`src/rtl/btn_pkg.sv`:
```
// Shared FSM state encoding, default parameters and a configuration range helper
// for the btn_debounce block.
package btn_pkg;

    typedef enum logic [1:0] {
        ST_IDLE      = 2'd0,
        ST_CHK_PRESS = 2'd1,
        ST_HELD      = 2'd2,
        ST_CHK_REL   = 2'd3
    } btn_state_e;

    localparam int DEF_NB_BTN          = 4;
    localparam int DEF_NB_CNT          = 20;
    localparam int DEF_DEBOUNCE_CYCLES = 1000000;
    localparam int DEF_NB_RPT          = 26;
    localparam int DEF_REPEAT_CYCLES   = 50000000;

    // True when 1 <= value <= 2**width - 1, i.e. the value fits a width-bit counter.
    function automatic bit cfg_in_range(input longint value, input int width);
        return (value >= 1) && (value < (longint'(1) << width));
    endfunction

endpackage

```
`src/rtl/btn_debounce_ch.sv`:
```
// One button channel: 2-flop synchronizer, debounce FSM with saturating counter,
// registered press/release pulses. Optional auto-repeat under BTN_AUTOREPEAT_EN.
//
// state        | meaning
// -------------+------------------------------------------------------------
// ST_IDLE      | level 0, waiting for the synchronized input to go high
// ST_CHK_PRESS | input high, counting stable cycles before accepting a press
// ST_HELD      | level 1, press accepted (auto-repeat timer runs here)
// ST_CHK_REL   | input low, counting stable cycles before accepting a release
module btn_debounce_ch
    import btn_pkg::*;
#(
    parameter int NB_CNT          = DEF_NB_CNT,
    parameter int DEBOUNCE_CYCLES = DEF_DEBOUNCE_CYCLES,
    parameter int NB_RPT          = DEF_NB_RPT,
    parameter int REPEAT_CYCLES   = DEF_REPEAT_CYCLES
)
(
    input  logic clock,
    input  logic i_reset,
    input  logic btn_i,
    output logic level_o,
    output logic press_o,
    output logic release_o
);

    if (!cfg_in_range(longint'(DEBOUNCE_CYCLES), NB_CNT)) begin : g_bad_debounce
        $error("btn_debounce_ch: DEBOUNCE_CYCLES must be 1 .. 2**NB_CNT-1");
    end
    if (!cfg_in_range(longint'(REPEAT_CYCLES), NB_RPT)) begin : g_bad_repeat
        $error("btn_debounce_ch: REPEAT_CYCLES must be 1 .. 2**NB_RPT-1");
    end

    localparam logic [NB_CNT-1:0] CNT_TC  = NB_CNT'(DEBOUNCE_CYCLES);
    localparam logic [NB_CNT-1:0] CNT_ONE = NB_CNT'(1);

    logic [1:0]        sync_q;
    logic              s;
    btn_state_e        state_q, state_d;
    logic [NB_CNT-1:0] cnt_q, cnt_d;
    logic              level_q, level_d;
    logic              press_q, press_d;
    logic              release_q, release_d;
    logic              fsm_press;

    assign s = sync_q[1];

    always_ff @(posedge clock) begin
        if (i_reset) begin
            sync_q    <= 2'b00;
            state_q   <= ST_IDLE;
            cnt_q     <= '0;
            level_q   <= 1'b0;
            press_q   <= 1'b0;
            release_q <= 1'b0;
        end else begin
            sync_q    <= {sync_q[0], btn_i};
            state_q   <= state_d;
            cnt_q     <= cnt_d;
            level_q   <= level_d;
            press_q   <= press_d;
            release_q <= release_d;
        end
    end

    always_comb begin
        state_d   = state_q;
        cnt_d     = cnt_q;
        level_d   = level_q;
        fsm_press = 1'b0;
        release_d = 1'b0;
        unique case (state_q)
            ST_IDLE: begin
                if (s) begin
                    state_d = ST_CHK_PRESS;
                    cnt_d   = CNT_ONE;
                end
            end
            ST_CHK_PRESS: begin
                if (!s) begin
                    state_d = ST_IDLE;
                    cnt_d   = '0;
                end else if (cnt_q == CNT_TC) begin
                    state_d   = ST_HELD;
                    cnt_d     = '0;
                    level_d   = 1'b1;
                    fsm_press = 1'b1;
                end else begin
                    cnt_d = cnt_q + CNT_ONE;
                end
            end
            ST_HELD: begin
                if (!s) begin
                    state_d = ST_CHK_REL;
                    cnt_d   = CNT_ONE;
                end
            end
            ST_CHK_REL: begin
                if (s) begin
                    state_d = ST_HELD;
                    cnt_d   = '0;
                end else if (cnt_q == CNT_TC) begin
                    state_d   = ST_IDLE;
                    cnt_d     = '0;
                    level_d   = 1'b0;
                    release_d = 1'b1;
                end else begin
                    cnt_d = cnt_q + CNT_ONE;
                end
            end
            default: begin
                state_d = ST_IDLE;
                cnt_d   = '0;
                level_d = 1'b0;
            end
        endcase
    end

`ifdef BTN_AUTOREPEAT_EN
    localparam logic [NB_RPT-1:0] RPT_TC  = NB_RPT'(REPEAT_CYCLES);
    localparam logic [NB_RPT-1:0] RPT_ONE = NB_RPT'(1);

    logic [NB_RPT-1:0] rpt_q, rpt_d;
    logic              rpt_pulse;

    always_ff @(posedge clock) begin
        if (i_reset) begin
            rpt_q <= '0;
        end else begin
            rpt_q <= rpt_d;
        end
    end

    // Any entry into HELD (press or bounce back from CHK_REL) restarts the period.
    always_comb begin
        rpt_d     = '0;
        rpt_pulse = 1'b0;
        if (state_d == ST_HELD) begin
            if (state_q != ST_HELD) begin
                rpt_d = RPT_ONE;
            end else if (rpt_q == RPT_TC) begin
                rpt_d     = RPT_ONE;
                rpt_pulse = 1'b1;
            end else begin
                rpt_d = rpt_q + RPT_ONE;
            end
        end
    end

    assign press_d = fsm_press | rpt_pulse;
`else
    assign press_d = fsm_press;
`endif

    assign level_o   = level_q;
    assign press_o   = press_q;
    assign release_o = release_q;

endmodule

```
`src/rtl/btn_debounce.sv`:
```
// NB_BTN independent debounced button channels with one-cycle press/release pulses.
// Auto-repeat of o_press while held is enabled by defining BTN_AUTOREPEAT_EN.
module btn_debounce
    import btn_pkg::*;
#(
    parameter int NB_BTN          = DEF_NB_BTN,
    parameter int NB_CNT          = DEF_NB_CNT,
    parameter int DEBOUNCE_CYCLES = DEF_DEBOUNCE_CYCLES,
    parameter int NB_RPT          = DEF_NB_RPT,
    parameter int REPEAT_CYCLES   = DEF_REPEAT_CYCLES
)
(
    input  logic              clock,
    input  logic              i_reset,
    input  logic [NB_BTN-1:0] i_btn,
    output logic [NB_BTN-1:0] o_level,
    output logic [NB_BTN-1:0] o_press,
    output logic [NB_BTN-1:0] o_release
);

    for (genvar g = 0; g < NB_BTN; g++) begin : g_ch
        btn_debounce_ch #(
            .NB_CNT          (NB_CNT),
            .DEBOUNCE_CYCLES (DEBOUNCE_CYCLES),
            .NB_RPT          (NB_RPT),
            .REPEAT_CYCLES   (REPEAT_CYCLES)
        ) u_ch (
            .clock     (clock),
            .i_reset   (i_reset),
            .btn_i     (i_btn[g]),
            .level_o   (o_level[g]),
            .press_o   (o_press[g]),
            .release_o (o_release[g])
        );
    end

endmodule

```
`config.mk`:
```
export PLATFORM = asap7
export DESIGN_NAME = btn_debounce
export DESIGN_NICKNAME = d
export VERILOG_FILES = /design/src/rtl/btn_pkg.sv /design/src/rtl/btn_debounce_ch.sv /design/src/rtl/btn_debounce.sv
export SDC_FILE = /design/constraint.sdc
export NUM_CORES = 1
export LEC_CHECK = 0
export BUFFER_PORTS_ARGS = -buffer_cell BUFx2_ASAP7_75t_R
export CAP_MARGIN = 10
export CORE_MARGIN = 0.75
export CORE_UTILIZATION = 40
export CORNER = WC
export DETAILED_ROUTE_END_ITERATION = 8
export GPL_ROUTABILITY_DRIVEN = 0
export PLACE_DENSITY = 0.61
export SLEW_MARGIN = 15
export SYNTH_ARGS = -nofsm -noshare
export SYNTH_HDL_FRONTEND = slang
export SYNTH_SLANG_ARGS = --single-unit
export TNS_END_PERCENT = 100
```
`constraint.sdc`:
```
# times in ps, capacitances in fF
create_clock -name clock -period 550 [get_ports clock]
set_input_delay 110 -clock clock [delete_from_list [all_inputs] [get_ports clock]]
set_output_delay 110 -clock clock [all_outputs]
set_load 10 [all_outputs]
```
`asap7_excerpts/config.mk`:
```
# Excerpt of asap7/config.mk
# A value set with ?= is a default, which the design's own settings replace.
export DONT_USE_CELLS          = *x1p*_ASAP7* *xp*_ASAP7*
export DONT_USE_CELLS          += SDF* ICG*
export IO_PLACER_H             ?= M4
export IO_PLACER_V             ?= M5
export PLACE_DENSITY ?= 0.60
export MIN_ROUTING_LAYER       ?= M2
export MIN_CLK_ROUTING_LAYER   ?= M4
export MAX_ROUTING_LAYER       ?= M7
```
`asap7_excerpts/tech.lef`:
```
# Excerpt of asap7/lef/asap7_tech_1x_201209.lef
LAYER M2
  TYPE ROUTING ;
  DIRECTION HORIZONTAL ;
  WIDTH 0.018 ;
  PITCH 0.045 0.036 ;
END M2
LAYER M3
  TYPE ROUTING ;
  DIRECTION VERTICAL ;
  PITCH 0.036 ;
  WIDTH 0.018 ;
END M3
LAYER M4
  TYPE ROUTING ;
  DIRECTION HORIZONTAL ;
  PITCH 0.048 ;
  WIDTH 0.024 ;
END M4
LAYER M5
  TYPE ROUTING ;
  DIRECTION VERTICAL ;
  PITCH 0.048 ;
  WIDTH 0.024 ;
END M5
LAYER M6
  TYPE ROUTING ;
  DIRECTION HORIZONTAL ;
  PITCH 0.064 ;
  WIDTH 0.032 ;
END M6
LAYER M7
  TYPE ROUTING ;
  DIRECTION VERTICAL ;
  PITCH 0.064 ;
  WIDTH 0.032 ;
  TYPE ROUTING ;
  DIRECTION VERTICAL ;
END M7
# Excerpt of asap7/lef/asap7sc7p5t_28_R_1x_220121a.lef
SITE asap7sc7p5t
  CLASS CORE ;
  SIZE 0.054 BY 0.270 ;
END asap7sc7p5t
```
`asap7_excerpts/setRC.tcl`:
```
# Excerpt of asap7/setRC.tcl
# Resistance in kohm and capacitance in fF, per um of wire. Final timing uses extracted values instead.
set_layer_rc -layer M2 -resistance 4.62311E-02 -capacitance 1.84542E-01
set_layer_rc -layer M3 -resistance 3.63251E-02 -capacitance 1.53955E-01
set_layer_rc -layer M4 -resistance 2.03083E-02 -capacitance 1.89434E-01
set_layer_rc -layer M5 -resistance 1.93005E-02 -capacitance 1.71593E-01
set_layer_rc -layer M6 -resistance 1.18619E-02 -capacitance 1.76146E-01
set_layer_rc -layer M7 -resistance 1.25311E-02 -capacitance 1.47030E-01
set_wire_rc -signal -resistance 3.23151E-02 -capacitance 1.73323E-01
set_wire_rc -clock -resistance 5.13971E-02 -capacitance 1.44549E-01
```
`asap7_excerpts/cells.lib`:
```
/* Excerpt of the cell library that the flow read, with its values unchanged. It holds, for a
   selection of cell families, the type with the most total area after synthesis of the first run.
   Some cells of the worst setup path after layout of the first run are included. Delay tables are
   given for some arcs of that path, cut to the rows and columns near its slews and loads. Further
   tables are examples, with their first few index points only. Units and nominal conditions, the
   same in each file, are given once. Other cells, attributes and tables are omitted. */
/* asap7/lib/NLDM/asap7sc7p5t_INVBUF_RVT_SS_nldm_220122.lib.gz */
library (asap7sc7p5t_INVBUF_RVT_SS_nldm_211120) {
  delay_model : table_lookup;
  capacitive_load_unit (1,ff);
  leakage_power_unit : "1pW";
  time_unit : "1ps";
  voltage_unit : "1V";
  nom_temperature : 100;
  nom_voltage : 0.63;
  operating_conditions (PVT_0P63V_100C) {
    process : 1;
    temperature : 100;
    voltage : 0.63;
  }
  lu_table_template (delay_template_7x7_x1) {
    variable_1 : input_net_transition;
    variable_2 : total_output_net_capacitance;
  }
  cell (BUFx2_ASAP7_75t_R) {
    area : 0.0729;
    pin (Y) {
      direction : output;
      function : "A";
      timing () {
        related_pin : "A";
        timing_sense : positive_unate;
        timing_type : combinational;
        cell_fall (delay_template_7x7_x1) {
          index_1 ("10, 20, 40");
          index_2 ("2.88, 5.76, 11.52");
          values ( \
            "33.9744, 41.8852, 56.3616", \
            "37.607, 45.5072, 60.0092", \
            "44.6455, 52.5143, 66.8659" \
          );
        }
      }
    }
    pin (A) {
      direction : input;
      capacitance : 0.5065;
    }
  }
}
/* asap7/lib/NLDM/asap7sc7p5t_OA_RVT_SS_nldm_211120.lib.gz */
library (asap7sc7p5t_OA_RVT_SS_nldm_211120) {
  power_lut_template (power_template_7x7_x1) {
    variable_1 : input_transition_time;
    variable_2 : total_output_net_capacitance;
  }
  cell (OA31x2_ASAP7_75t_R) {
    area : 0.2187;
    leakage_power () {
      value : 2575.97;
    }
    pin (Y) {
      direction : output;
      function : "(A1 * B1) + (A2 * B1) + (A3 * B1)";
      internal_power () {
        related_pin : "B1";
        when : "(!A1 * !A2 * A3)";
        rise_power (power_template_7x7_x1) {
          index_1 ("5, 10");
          index_2 ("1.44, 2.88, 5.76");
          values ( \
            "0.137822, 0.142728, 0.14784", \
            "0.136596, 0.14113, 0.146515" \
          );
        }
      }
    }
    pin (A1) {
      direction : input;
      capacitance : 0.82115;
    }
    pin (A2) {
      direction : input;
      capacitance : 0.825409;
    }
    pin (A3) {
      direction : input;
      capacitance : 1.00409;
    }
    pin (B1) {
      direction : input;
      capacitance : 0.466158;
    }
  }
}
/* asap7/lib/NLDM/asap7sc7p5t_SEQ_RVT_SS_nldm_220123.lib */
library (asap7sc7p5t_SEQ_RVT_SS_nldm_220123) {
  lu_table_template (delay_template_7x7) {
    variable_1 : input_net_transition;
    variable_2 : total_output_net_capacitance;
  }
  power_lut_template (passive_power_template_7x1) {
    variable_1 : input_transition_time;
  }
  cell (DFFHQNx1_ASAP7_75t_R) {
    area : 0.2916;
    leakage_power () {
      value : 3148.24;
    }
    pin (QN) {
      direction : output;
      function : "IQN";
      timing () {
        related_pin : "CLK";
        timing_sense : non_unate;
        timing_type : rising_edge;
        cell_fall (delay_template_7x7) {
          index_1 ("20, 40, 80");
          index_2 ("2.88, 5.76");
          values ( \
            "95.7604, 114.813", \
            "102.591, 121.647", \
            "113.216, 132.27" \
          );
        }
      }
    }
    pin (CLK) {
      direction : input;
      capacitance : 0.446638;
      internal_power () {
        when : "(!D * !QN)";
        fall_power (passive_power_template_7x1) {
          index_1 ("5, 10, 20");
          values ( \
            "0.451302, 0.449199, 0.445102" \
          );
        }
      }
    }
    pin (D) {
      direction : input;
      capacitance : 0.524726;
    }
    ff (IQN,IQNN) {
      clocked_on : "CLK";
      next_state : "!D";
    }
  }
}
/* asap7/lib/NLDM/asap7sc7p5t_SIMPLE_RVT_SS_nldm_211120.lib.gz */
library (asap7sc7p5t_SIMPLE_RVT_SS_nldm_211120) {
  lu_table_template (delay_template_7x7_x1) {
    variable_1 : input_net_transition;
    variable_2 : total_output_net_capacitance;
  }
  cell (NAND3x1_ASAP7_75t_R) {
    area : 0.16038;
    pin (Y) {
      direction : output;
      function : "(!A) + (!B) + (!C)";
      timing () {
        related_pin : "B";
        timing_sense : negative_unate;
        timing_type : combinational;
        cell_rise (delay_template_7x7_x1) {
          index_1 ("20, 40");
          index_2 ("0.72, 1.44");
          values ( \
            "22.8095, 27.6863", \
            "29.8894, 35.0387" \
          );
        }
      }
    }
    pin (A) {
      direction : input;
      capacitance : 1.2053;
    }
    pin (B) {
      direction : input;
      capacitance : 1.17111;
    }
    pin (C) {
      direction : input;
      capacitance : 1.11928;
    }
  }
  cell (OR3x1_ASAP7_75t_R) {
    area : 0.08748;
    leakage_power () {
      value : 1201.74;
    }
    pin (Y) {
      direction : output;
      function : "(A) + (B) + (C)";
    }
    pin (A) {
      direction : input;
      capacitance : 0.549179;
    }
    pin (B) {
      direction : input;
      capacitance : 0.510903;
    }
    pin (C) {
      direction : input;
      capacitance : 0.511424;
    }
  }
  cell (OR5x1_ASAP7_75t_R) {
    area : 0.11664;
    pin (Y) {
      direction : output;
      function : "(A) + (B) + (C) + (D) + (E)";
      timing () {
        related_pin : "D";
        timing_sense : positive_unate;
        timing_type : combinational;
        cell_fall (delay_template_7x7_x1) {
          index_1 ("20, 40, 80");
          index_2 ("0.72, 1.44");
          values ( \
            "72.6214, 79.7066", \
            "75.9131, 82.9926", \
            "81.584, 88.6694" \
          );
        }
      }
    }
    pin (A) {
      direction : input;
      capacitance : 0.483058;
    }
    pin (B) {
      direction : input;
      capacitance : 0.434739;
    }
    pin (C) {
      direction : input;
      capacitance : 0.433194;
    }
    pin (D) {
      direction : input;
      capacitance : 0.434474;
    }
    pin (E) {
      direction : input;
      capacitance : 0.47167;
    }
  }
}
```
# Cells and area after synthesis of the first run, for the excerpt's cell types
# synth_cell_usage
cell_type	count	total_area_um2
DFFHQNx1	108	31.493
OA31x2	24	5.249
OR3x1	45	3.937
BUFx2	53	3.864
OR5x1	19	2.216
NAND3x1	3	0.481
other types (25)	431	40.401
all cells	683	87.640

# Slew, load and delay along the final worst setup path of the first run
# Extracted parasitics: loads include the wires, and delays are computed at the effective capacitance, not at the whole load.
# layout_path_start
kind	flip-flop to flip-flop
launch_clock_arrival_ps	98.9
# layout_path_arcs
cell_type	pins	edge_in_out	wire_delay_in_ps	input_transition_ps	fanout	load_fF	arc_delay_ps
DFFHQNx1	CLK->QN	rise->fall	0.0	49.0	5	3.47	108.7
OR5x1	C->Y	fall->fall	0.3	61.6	2	1.38	83.5
BUFx2	A->Y	fall->fall	0.2	33.7	6	4.96	47.9
NOR3x1	C->Y	fall->rise	0.3	33.4	12	8.89	76.4
NAND2x1	A->Y	rise->fall	1.3	142.1	2	1.23	32.7
OR5x1	D->Y	fall->fall	0.1	33.9	1	1.28	80.3
NAND3x1	B->Y	fall->rise	0.2	33.8	1	0.59	26.7
# layout_capture
arrival_time_ps	557.6
required_ps	626.6
slack_ps	69.0

==> results of run 1 <==
-- power by group through the flow --
stage	registers [W]	clock network (W)	logic, W
finish	0.000188	0.000144	0.0000359
detailed placement	0.000197	0	0.0000360
global route	0.000189	0.000150	0.0000378
CTS	0.000188	0.000146	0.0000361
floorplan	0.000195	0	0.0000345
global placement	0.000196	0	0.0000356
-- cell families (layout without fill, tap and decap cells) --
logic type	Yosys count	in the layout	share of synthesized area
AND/OR/NAND/NOR	292	292	0.319
buffers and inverters	137	131	0.0865
AO/OA/AOI/OAI	124	124	0.195
flip-flops	108	108	0.359
XOR/XNOR	22	22	0.0403
-- path summary, 6_finish.rpt --
| check | startpoint | end | slack [ps] | cells past startpoint |
|---|---|---|---|---|
| setup / recovery | g_ch[2].u_ch.cnt_q[2] | g_ch[2].u_ch.cnt_q[18] | 69 | 6 |
| setup reg to reg | g_ch[2].u_ch.cnt_q[2] | g_ch[2].u_ch.cnt_q[18] | 69 | 6 |
| hold / removal | i_btn[3] | g_ch[3].u_ch.sync_q[0] | 30 | 2 |
| hold reg to reg | g_ch[0].u_ch.sync_q[0] | g_ch[0].u_ch.sync_q[1] | 72 | 1 |
-- state kept, by name (all words and copies together) (netlist names) --
signal               flops
g_ch.u_ch.release_o      4
g_ch.u_ch.press_o        4
g_ch.u_ch.state_q        8
g_ch.u_ch.sync_q         8
g_ch.u_ch.level_o        4
g_ch.u_ch.cnt_q         80
-- routing by layer --
| layer | up-vias | wire (um) | global-route usage |
|---|---|---|---|
| M1 | 2383 | - | - |
| M2 | 3232 | 631 | 0.166 |
| M3 | 220 | 764 | 0.145 |
| M4 | 29 | 76 | 0.0152 |
| M5 | 0 | 27 | 0.0169 |
| M6 | 0 | 0 | 0 |
| M7 | - | 0 | 0 |
-- cell usage in the layout, fill, tap and decap left out, types with 9 or more instances in the layout --
cell type             count
AND2x2_ASAP7_75t_R       37
AND3x1_ASAP7_75t_R       26
AND4x1_ASAP7_75t_R       33
AND5x1_ASAP7_75t_R       12
AO21x1_ASAP7_75t_R       17
AOI21x1_ASAP7_75t_R      12
BUFx2_ASAP7_75t_R        27
BUFx4_ASAP7_75t_R         9
DFFHQNx1_ASAP7_75t_R    108
INVx1_ASAP7_75t_R        82
NAND2x1_ASAP7_75t_R      27
NOR2x1_ASAP7_75t_R       34
OA211x2_ASAP7_75t_R      12
OA31x2_ASAP7_75t_R       24
OAI21x1_ASAP7_75t_R      35
OR2x2_ASAP7_75t_R        15
OR3x1_ASAP7_75t_R        45
OR4x1_ASAP7_75t_R        37
OR5x1_ASAP7_75t_R        19
XNOR2x2_ASAP7_75t_R      12
XOR2x2_ASAP7_75t_R       10
-- final cells by class --
cell class                 count  area, um2
clock inverter                 3      0.787
fill                        1055        123
tap                          108       3.15
inverter                      83       3.65
timing repair buffer          32       2.41
multi-input combinational    438       48.6
clock buffer                  13       2.43
sequential                   108       31.5
-- through the flow --
| step | cell area (um2) | hold slack, ps | util | setup slack, ps |
|---|---|---|---|---|
| finish | 92.5 | 30.2 | 0.429 | 69.0 |
| global route | 92.5 | 23.1 | 0.429 | 51.6 |
| CTS | 92.5 | 25.9 | 0.429 | 69.1 |
| detailed placement | 89.3 | 72.8 | 0.414 | 78.7 |
| global placement | 89.3 | 72.4 | 0.414 | 87.9 |
| floorplan | 87.6 | 71.7 | - | 62.1 |
==> impl.org, run 1 <==
** Worst setup path
- Data required time of the critical path :: 627 ps
- Delay of the slowest critical-path stage :: 109 ps
- Data arrival, critical path :: 558 ps
- Of all nets on the critical path, the largest fanout is 12.
- The largest individual stage delay along the critical path comes from the cell DFFHQNx1_ASAP7_75t_R.
- The number of buffers and inverters on the critical path is 1.
- By instance count, the cell type seen most on the critical path is OR5x1_ASAP7_75t_R.
- In this design, the largest share of critical-path delay is due to simple AND/OR/NAND/NOR gates.
- The worst setup path is launched from a flip-flop.
- Critical Path Sink Type :: flip-flop
- The critical path in this run is classified as flip-flop to flip-flop.
- Cells traversed along the worst timing path :: OR5x1 -> BUFx2 -> NOR3x1 -> NAND2x1 -> OR5x1 -> NAND3x1

** CTS
- Cts hold-fix bufs :: 0
- Buffers inserted during post-CTS setup optimization :: 0
- The longest clock path from root to sink contains 2 buffers.
- TritonCTS built the clock tree.
- After clock tree synthesis, the clock-pin slew on the worst setup and hold paths is 52 ps.
- Count of H-tree levels built during CTS :: 3
- Cts bufs inserted :: 9
- Clk Tree Root Cell :: BUFx4_ASAP7_75t_R
- Clk sinks :: 108
- Gates resized during post-CTS repair numbered 0.
- At the later pin of the worst-skew pair, clock insertion delay measures 100 ps.

** Layout
- Layout cell share with drive strength beyond 1 :: 0.254
- The area growth from synthesis to layout is 5.52%.
- The number of antenna diodes in the final layout is 0.
- Non-filler cells, final :: 785
- Number of nets in the final layout :: 678

** Status
- Status :: complete, no violations

** STA
- The number of hold-slack violations in the final timing report came to 0.
- Fmax achieved :: 2080 MHz
- Setup repair after global routing left no endpoint under its margin.
- For the final routed database, the setup TNS stands at 0 ps.
- Final worst clock skew :: 7.96 ps
- In this run the tightest slew margin relative to its limit is 0.361.
- At the pin with the least slew margin, the transition time is 205 ps.
- Dividing the final minimum period by the clock period gives 0.874.
- Final count of pins violating max slew :: 0
- Setup violations remaining at the end of the flow were counted as 0.
- Shortest period the worst path allows :: 481 ps

** Synthesis
- Synthesis produced a netlist with a net count of 689.
- For this run, the number of Yosys warnings is 1.
- For this run, the leading register cell type out of synthesis is DFFHQNx1_ASAP7_75t_R.
- Cell taking the most area after synthesis :: DFFHQNx1_ASAP7_75t_R
- Proportion of synthesized chip area in sequential cells :: 0.359
- Synth cell count leaders :: DFFHQNx1_ASAP7_75t_R, INVx1_ASAP7_75t_R, BUFx2_ASAP7_75t_R, OR3x1_ASAP7_75t_R
- Of the post-synthesis cell area, the dominant cell type holds 0.359.
- Top area cells in the synthesized netlist :: DFFHQNx1_ASAP7_75t_R, OA31x2_ASAP7_75t_R, OAI21x1_ASAP7_75t_R, OR3x1_ASAP7_75t_R, BUFx2_ASAP7_75t_R
- The number of different library cells used by synthesis comes to 31.
- Cell with the most instances after synthesis :: DFFHQNx1_ASAP7_75t_R
- Post-Synthesis Cell Area :: 87.6 um2
- Number of flip-flops and latches in the synthesized netlist :: 108
- Ys async rst share :: 0
- Cells after Synth :: 683
- Average instance area after synthesis :: 0.128 um2

** Hold path
- The min-delay analysis places its worst path in the category input pin to flip-flop.

** Power and ir drop
- The share of total power dissipated in combinational logic is 0.097.
- The share of total power dissipated in sequential elements is 0.512.
- Standby leakage power :: 1130 nW
- Pwr Density :: 3980 nW/um2
- Net switching power :: 0.0000915 W
- Final Power :: 0.000368 W
- Cell-internal power :: 0.000275 W
- Switching part of the total power :: 0.249
- The share of total power dissipated in the clock network is 0.390.
- VDD IR-drop max :: 1510 uV

** Global routing
- After global routing the overflow that remains totals 0.
- Pin count of the biggest net entering global routing :: 41
- In the global route stage, overall resource usage came out at 0.0706.
- The via count of the first global-routing pass came to 5528.
- Wire length of the first global-routing pass :: 2510 um

** Detailed routing
- Detailed-route via count :: 5864
- Post-detailed-route wirelength per cell :: 1.91 um
- Using the TritonRoute via totals, the vias-per-cell ratio works out to 7.47.
- After detailed routing, the number of remaining DRC violations is 0.
- The pre-antenna-repair detailed-routing pass consisted of 4 iterations.
- In this run the remaining antenna-violating nets after routing total 0.
- The routed design has 1500 um of wire.
- Starting DRT DRC Count :: 166

** Placed design
- Number of placed instances with taps included :: 769
- The wire-length estimate of the detail-placed layout is 1070 um.
- In this run the tool buffered the top-level ports with 17 buffer cells.

** Run
- Max Cap Viol :: 0

** Floorplanning
- Starting Density :: 0.406
- Die area :: 266 um2
- The region available for standard cell placement spans 216 um2.
- Die width :: 16.3 um
- I/O Pins :: 18
- Die Y :: 16.3 um
- The initialized floorplan defines 54 standard-cell rows.
No activity file was read; power rests on OpenSTA's default activity.
==> inputs of run 2 (changes only) <==
- REMOVE_ABC_BUFFERS: default -> 1
==> run 2 against run 1 <==
Combinational power about the same; critical path depth decreased by 1; wire length decreased by 3.0%; sequential share of layout area increased by 0.50 points; sequential power about the same; total power decreased by 8.5%; die area unchanged; fmax decreased by 0.37%; via count decreased by 2.4%; first-iteration DRC count decreased by 23%; worst hold slack improved by 3.7 ps; largest power group unchanged; highest routed layer unchanged.
==> impl.org, run 2 (synthesis results as in run 1) <==
** STA
- Summed over all failing endpoints, the final setup total negative slack is 0 ps.
- Period utilisation layout :: 0.878
- Worst max-slew margin expressed relative to the limit :: 0.382
- Setup repair after global routing left no endpoint under its margin.
- Setup violations remaining at the end of the flow were counted as 0.
- For this run, the top clock speed supported by timing is 2070 MHz.
- The number of max-slew violations in the final report came to 0.
- Worst Max-Slew Pin Slew :: 198 ps
- The routed design could run at a clock period as short as 483 ps.
- Hold_ws :: 33.9 ps
- On the final layout, the worst clock skew is 8.31 ps.
- Final Hold Violating Endpoints :: 0

** CTS
- The number of clock buffers added by TritonCTS is 9.
- In this run the number of H-tree levels came out at 3.
- For the worst-skew pair, the clock arrives at the later sink with an insertion delay of 100 ps.
- Counting every sink on the clock net gives 108.
- Clock slew at reported path FFs :: 49 ps
- Buffers inserted to repair hold after CTS numbered 0.
- The longest clock path from root to sink contains 2 buffers.
- Count of instances resized after the clock tree is built :: 0
- CTS placed an instance of BUFx4_ASAP7_75t_R at the clock tree root.
- Post-CTS timing repair inserted 0 buffers for setup.
- TritonCTS built the clock tree.

** Floorplanning
- Starting Density :: 0.406
- I/O Pins :: 18
- In this run the standard cell core region covers 216 um2.
- From bottom edge to top edge, the die measures 16.3 um.
- Die area :: 266 um2
- After floorplanning, the core was divided into 54 placement rows.
- Measured along the x axis, the die boundary spans 16.3 um.

** Power and ir drop
- VDD sags by at most 1520 uV.
- The analysis attributes to cell leakage a power of 1110 nW.
- Dividing total power by cell area gives a power density of 3690 nW/um2.

** Layout
- Number of nets in the final layout :: 676
- Of the cells placed in the final design, the portion with a size suffix greater than 1 is 0.252.
- Biggest registers after layout :: g_ch.u_ch.cnt_q: 80 flops, g_ch.u_ch.state_q: 8 flops, g_ch.u_ch.sync_q: 8 flops
- P&R area growth vs syn :: 4.01%
- Flip-flop count of the largest register after layout :: 80
- Utilization after layout :: 0.423
- In the layout the commonest cells are DFFHQNx1_ASAP7_75t_R, INVx1_ASAP7_75t_R, OR3x1_ASAP7_75t_R.
- Most common library cell in the layout ignoring fill and taps :: DFFHQNx1_ASAP7_75t_R
- Number of antenna diodes :: 0
- The count of cells in the finished layout, fillers not included, comes to 783.
- Reg with most FFs :: g_ch.u_ch.cnt_q

** Detailed routing
- After detailed routing, the total wire length is 1460 um.
- For this run, design rule violations remaining after detail routing come to 0.
- Detailed-route via count :: 5722
- In the routed layout, each cell is associated on average with a via count of 7.31.
- Count of nets left with antenna violations after detail routing :: 0
- Number of iterations in the first detailed-routing pass :: 4
- Post-detailed-route wirelength per cell :: 1.86 um
- For this block, the initial DRC count from the detailed router was 128.

** Global routing
- Vias in the first global route :: 5271
- Wire length of the first global-routing pass :: 2420 um
- Entering global routing, the biggest net connects 43 pins.
- GRT Overall Usage :: 0.0682
- Leftover overflow at the end of global routing :: 0

** Hold path
- The startpoint identified for the worst hold timing path is i_btn[3].
- Hold crit path type :: input pin to flip-flop

** Worst setup path
- The worst setup path is captured at a flip-flop.
- Standard cell with the maximum stage delay on the critical path :: DFFHQNx1_ASAP7_75t_R
- CP Max Fanout :: 7
- Data arrival, critical path :: 564 ps
- In this run the critical register-to-register path is launched from g_ch[1].u_ch.cnt_q[6].
- In this design, the stage delay of the slowest critical-path cell is 116 ps.
- STA classifies the critical path startpoint as a flip-flop.
- Crit Path Category :: flip-flop to flip-flop
- Cells traversed along the worst timing path :: OR5x1 -> OR4x1 -> OR4x1 -> XOR2x2 -> AND2x2
- Critical path origin :: g_ch[1].u_ch.cnt_q[6]
- For the worst setup path, the data required time is 631 ps.
- Cell occurring most often along the worst timing path :: OR4x1_ASAP7_75t_R

** Placed design
- The number of placed instances, taps included, is 767.
- Post-detailed-placement half-perimeter wirelength :: 1030 um
- PortBufs :: 17

** Status
- The run finished with clean final reports.

** Run
- Max Cap Viol :: 0
run 2: final cells by class:
class                           count  area [um2]
Fill cell                        1006         125
Multi-Input combinational cell    438        48.6
Sequential cell                   108        31.5
Inverter                           83        3.65
Tap cell                          108        3.15
Timing Repair Buffer               30        2.26
Clock buffer                       13        1.75
Clock inverter                      3       0.292
run 2: final timing paths:
path	endpoint	slack, ps	depth (start not counted)
worst max register to register	g_ch[1].u_ch.cnt_q[18]	67	5
worst max-delay path	g_ch[1].u_ch.cnt_q[18]	67	5
worst min-delay path	g_ch[3].u_ch.sync_q[0]	34	2
worst min register to register	g_ch[2].u_ch.sync_q[1]	67	1
run 2: critical path, delay by kind of cell (launching register included):
family / cells / cell delay, ps
XOR/XNOR: 1 / 52
flip-flops: 1 / 116
AND/OR/NAND/NOR: 4 / 294
run 2: layer usage:
metal	vias to the layer above	GRT usage	wire (um)
M4	23	0.0159	84
M6	0	0	0
M3	181	0.130	694
M2	3139	0.169	645
M1	2379	-	-
M7	-	0	0
M5	0	0.0187	30
run 2: report_power, final:
part | switching, W | leakage (nW) | internal [W]
clock | 0.0000619 | 36.8 | 0.0000501
sequential | 0.00000311 | 274 | 0.000185
combinational | 0.0000213 | 796 | 0.0000140
total | 0.0000863 | 1110 | 0.000249
run 2: per-stage QoR:
stage | setup slack [ps] | power, W | instance area [um2]
after floorplan | 62.8 | 0.000224 | 83.7
after global placement | 80.0 | 0.000232 | 89.1
after detailed placement | 74.2 | 0.000233 | 89.1
after CTS | 68.0 | 0.000338 | 91.2
after global routing | 56.6 | 0.000346 | 91.2
final | 67.3 | 0.000336 | 91.2
==> inputs of run 3 (changes only) <==
- ABC_AREA: default -> 1
- PLACE_DENSITY: 0.61 -> 0.6
- SLEW_MARGIN: 15 -> default
==> run 3 against run 2 <==
Clock skew is 0.18 ps lower; wire length is 6.6% higher; via count is 6.2% higher; cell count increased by 22%; critical endpoint is now g_ch[3].u_ch.cnt_q[11]; largest cell class unchanged.
==> impl.org, run 3 <==
** CTS
- After clock tree synthesis, the clock-pin slew on the worst setup and hold paths is 49 ps.
- The clock drives 108 sinks.
- CTS Buffer Depth :: 2
- TritonCTS built the clock tree.
- For the worst-skew pair, the clock arrives at the later sink with an insertion delay of 101 ps.
- The H-tree generated during clock tree synthesis spans 3 levels.
- Buffers inserted during clock tree synthesis total 9.
- Cts hold-fix bufs :: 0
- The number of gates resized after CTS was 0.
- Clock tree synthesis selected as its root buffer the cell BUFx4_ASAP7_75t_R.
- Once the clock tree was built, the setup fixing pass inserted 0 buffers.

** STA
- Worst max-slew margin expressed relative to the limit :: 0.386
- At the pin with the least slew margin, the transition time is 197 ps.
- Final worst clock skew :: 8.13 ps
- Fmax achieved :: 2230 MHz
- Final Hold Violating Endpoints :: 0
- The number of max-slew violations in the final report was 0.
- RSZ-0062 raised after global routing :: false
- Shortest period the worst path allows :: 448 ps
- In the finished design, the share of the clock period the worst path needs comes to 0.814.
- Setup violations remaining at the end of the flow were counted as 0.
- Setup TNS :: 0 ps

** Detailed routing
- Using the TritonRoute via totals, the vias-per-cell ratio works out to 6.35.
- Starting DRT DRC Count :: 98
- After detailed routing, the total wire length is 1550 um.
- Once detail routing completed, the nets flagged for antenna violations numbered 0.
- The detailed router placed 6079 vias in this run.
- Wire segments on M4 add up to 50 um in the final route.
- Post-detailed-route wirelength per cell :: 1.62 um
- M2 Wirelength :: 711 um
- DRC violations left :: 0
- Routed length on M3 :: 768 um
- The first TritonRoute pass finished after 3 iterations.

** Layout
- Biggest registers after layout :: g_ch.u_ch.cnt_q: 80 flops, g_ch.u_ch.state_q: 8 flops, g_ch.u_ch.sync_q: 8 flops
- Most common library cell in the layout ignoring fill and taps :: NOR2x1_ASAP7_75t_R
- The register with the most flip-flops in the final layout is g_ch.u_ch.cnt_q.
- Non-filler cells, final :: 958
- Number of antenna diodes :: 0
- Relative to the synthesized area, the layout overhead comes to 5.35%.
- Flip-flop count of the largest register after layout :: 80
- For this run, the post-layout net count is 843.
- Layout cell share with drive strength beyond 1 :: 0.205
- In the layout the commonest cells are NOR2x1_ASAP7_75t_R, DFFHQNx1_ASAP7_75t_R, NAND2x1_ASAP7_75t_R.

** Floorplanning
- The floorplan has 58 rows.
- Starting Density :: 0.403
- The core region is 246 um2.
- Die width :: 17.2 um
- 18 I/O pins were placed.
- Die Y :: 17.2 um
- The floorplan step defined a die boundary enclosing 297 um2.

** Synthesis
- Predominant post-synthesis flop cell :: DFFHQNx1_ASAP7_75t_R
- Cells after Synth :: 833
- Synthesized-area fraction occupied by xor and xnor cells :: 0.0359
- The area fraction in compound gates after synthesis was 0.165.
- Top-area cell type share of the netlist area :: 0.318
- The synthesized design contains 108 register bits.
- Cell with the most instances after synthesis :: NOR2x1_ASAP7_75t_R
- Synthesized-area fraction occupied by adder cells :: 0
- After synthesis, the cell types taking the most area are DFFHQNx1_ASAP7_75t_R, NOR2x1_ASAP7_75t_R, NAND2x1_ASAP7_75t_R, AOI21x1_ASAP7_75t_R, INVx1_ASAP7_75t_R.
- The mapped netlist covers 99.2 um2.
- Of the synthesized area, sequential elements account for 0.318.
- By area, the combinational part of the netlist is dominated by simple AND/OR/NAND/NOR gates.
- Count of yosys warnings during synthesis :: 1
- Of the total synthesized cell area, the portion taken by AND, OR, NAND and NOR gates is 0.404.
- For this run, asynchronously set or reset flops after synthesis account for 0.
- After synthesis, the most frequently instantiated cells are NOR2x1_ASAP7_75t_R, DFFHQNx1_ASAP7_75t_R, NAND2x1_ASAP7_75t_R, INVx1_ASAP7_75t_R, AOI21x1_ASAP7_75t_R.
- Cell taking the most area after synthesis :: DFFHQNx1_ASAP7_75t_R
- The synthesized netlist contains 32 unique library cells.
- A synthesized cell averages 0.119 um2.

** Power and ir drop
- Pwr Density :: 3130 nW/um2
- Final Power :: 0.000327 W
- Standby leakage power :: 1280 nW
- VDD sags by at most 1220 uV.

** Worst setup path
- CP Max Fanout :: 13
- The worst setup path is captured at a flip-flop.
- The critical path is of the flip-flop to flip-flop type.
- Data required time of the critical path :: 629 ps
- Data arrival, critical path :: 527 ps
- Kind of launch point of the worst setup path :: flip-flop

** Status
- Status :: complete, no violations

** Global routing
- Across every metal layer, demand over resource in global routing totals 0.0669.
- Pin count of the biggest net entering global routing :: 35
- The via count of the first global-routing pass is 5885.
- Leftover overflow at the end of global routing :: 0
- Wire length of the first global-routing pass :: 2670 um

** Run
- Max-cap violations in this run came to 0.

** Placed design
- PortBufs :: 17
- Once placement completed, the tool counted placed cells totaling 942.
- The HPWL after detailed placement is 1160 um.

** Hold path
- The tightest min-delay check is of the input pin to flip-flop type.
[run 3: cell types whose count changed after synthesis, sizes merged, moves of 15 or more]
| cell | previous run | this run |
|---|---|---|
| OA21 | 8 | 29 |
| AOI21 | 12 | 53 |
| NOR2 | 34 | 140 |
| AO21 | 17 | 32 |
| OR5 | 19 | 0 |
| OR3 | 45 | 11 |
| OA31 | 24 | 0 |
| OR4 | 37 | 5 |
| INV | 83 | 111 |
| BUF | 54 | 32 |
| NAND2 | 27 | 113 |
| AND4 | 33 | 13 |
| NAND3 | 3 | 27 |
[run 3: final cells by class]
class                   instances  area [um2]
multi-input cells             582        60.0
repair buffers                 25        2.00
fillers                      1229         142
flip-flops and latches        108        31.5
inverters                     111        5.07
well taps                     116        3.38
clock inverters                 2       0.423
clock buffers                  14        2.10
[run 3: critical path: stages, from the launching register on]
cell	delay (ps)
DFFHQNx1_ASAP7_75t_R	112
INVx2_ASAP7_75t_R	35
NOR2x2_ASAP7_75t_R	32
NOR2x2_ASAP7_75t_R	35
NOR2x1_ASAP7_75t_R	25
OAI21x1_ASAP7_75t_R	41
INVx2_ASAP7_75t_R	67
AND2x2_ASAP7_75t_R	49
OA21x2_ASAP7_75t_R	31
[run 3: power by group]
group / leakage, nW / switching, W / internal, W
clock network: 42.8 / 0.0000629 / 0.0000603
logic: 959 / 0.0000125 / 0.00000528
registers: 274 / 0.00000228 / 0.000183
total: 1280 / 0.0000776 / 0.000249
[run 3: kinds of logic (layout without fill, tap and decap cells)]
kind of cell | count (synthesis) | count (layout)
AOI/OAI and AO/OA | 151 | 151
xor gates and xnor gates | 22 | 22
buffers and inverters | 143 | 152
DFF | 108 | 108
and+or+nand+nor | 409 | 409
[run 3: path summary, 6_finish.rpt]
check / startpoint / endpoint / slack (ps) / depth (start not counted)
worst max-delay path: g_ch[3].u_ch.state_q[1] / g_ch[3].u_ch.cnt_q[11] / 102 / 8
worst min register to register: g_ch[1].u_ch.sync_q[0] / g_ch[1].u_ch.sync_q[1] / 71 / 1
worst min-delay path: i_btn[3] / g_ch[3].u_ch.sync_q[0] / 33 / 2
worst max register to register: g_ch[3].u_ch.state_q[1] / g_ch[3].u_ch.cnt_q[11] / 102 / 8
[run 3: metal layers]
metal  GRT usage  up-vias  part of all wire
M5        0.0139        0             0.013
M2         0.157     3320              0.46
M4        0.0153       19             0.032
M3         0.137      105              0.50
M7             0        -                 0
M1             -     2635                 -
M6             0        0                 0
[run 3: through the flow]
stage | utilization | hold WS [ps] | instance area (um2) | worst slack, ps
after global placement | 0.414 | 72.0 | 102 | 110
after global routing | 0.425 | 25.5 | 104 | 79.9
after floorplan | - | 70.2 | 96.5 | 50.9
after CTS | 0.425 | 29.2 | 104 | 96.1
final | 0.425 | 33.5 | 104 | 102
after detailed placement | 0.414 | 72.2 | 102 | 105
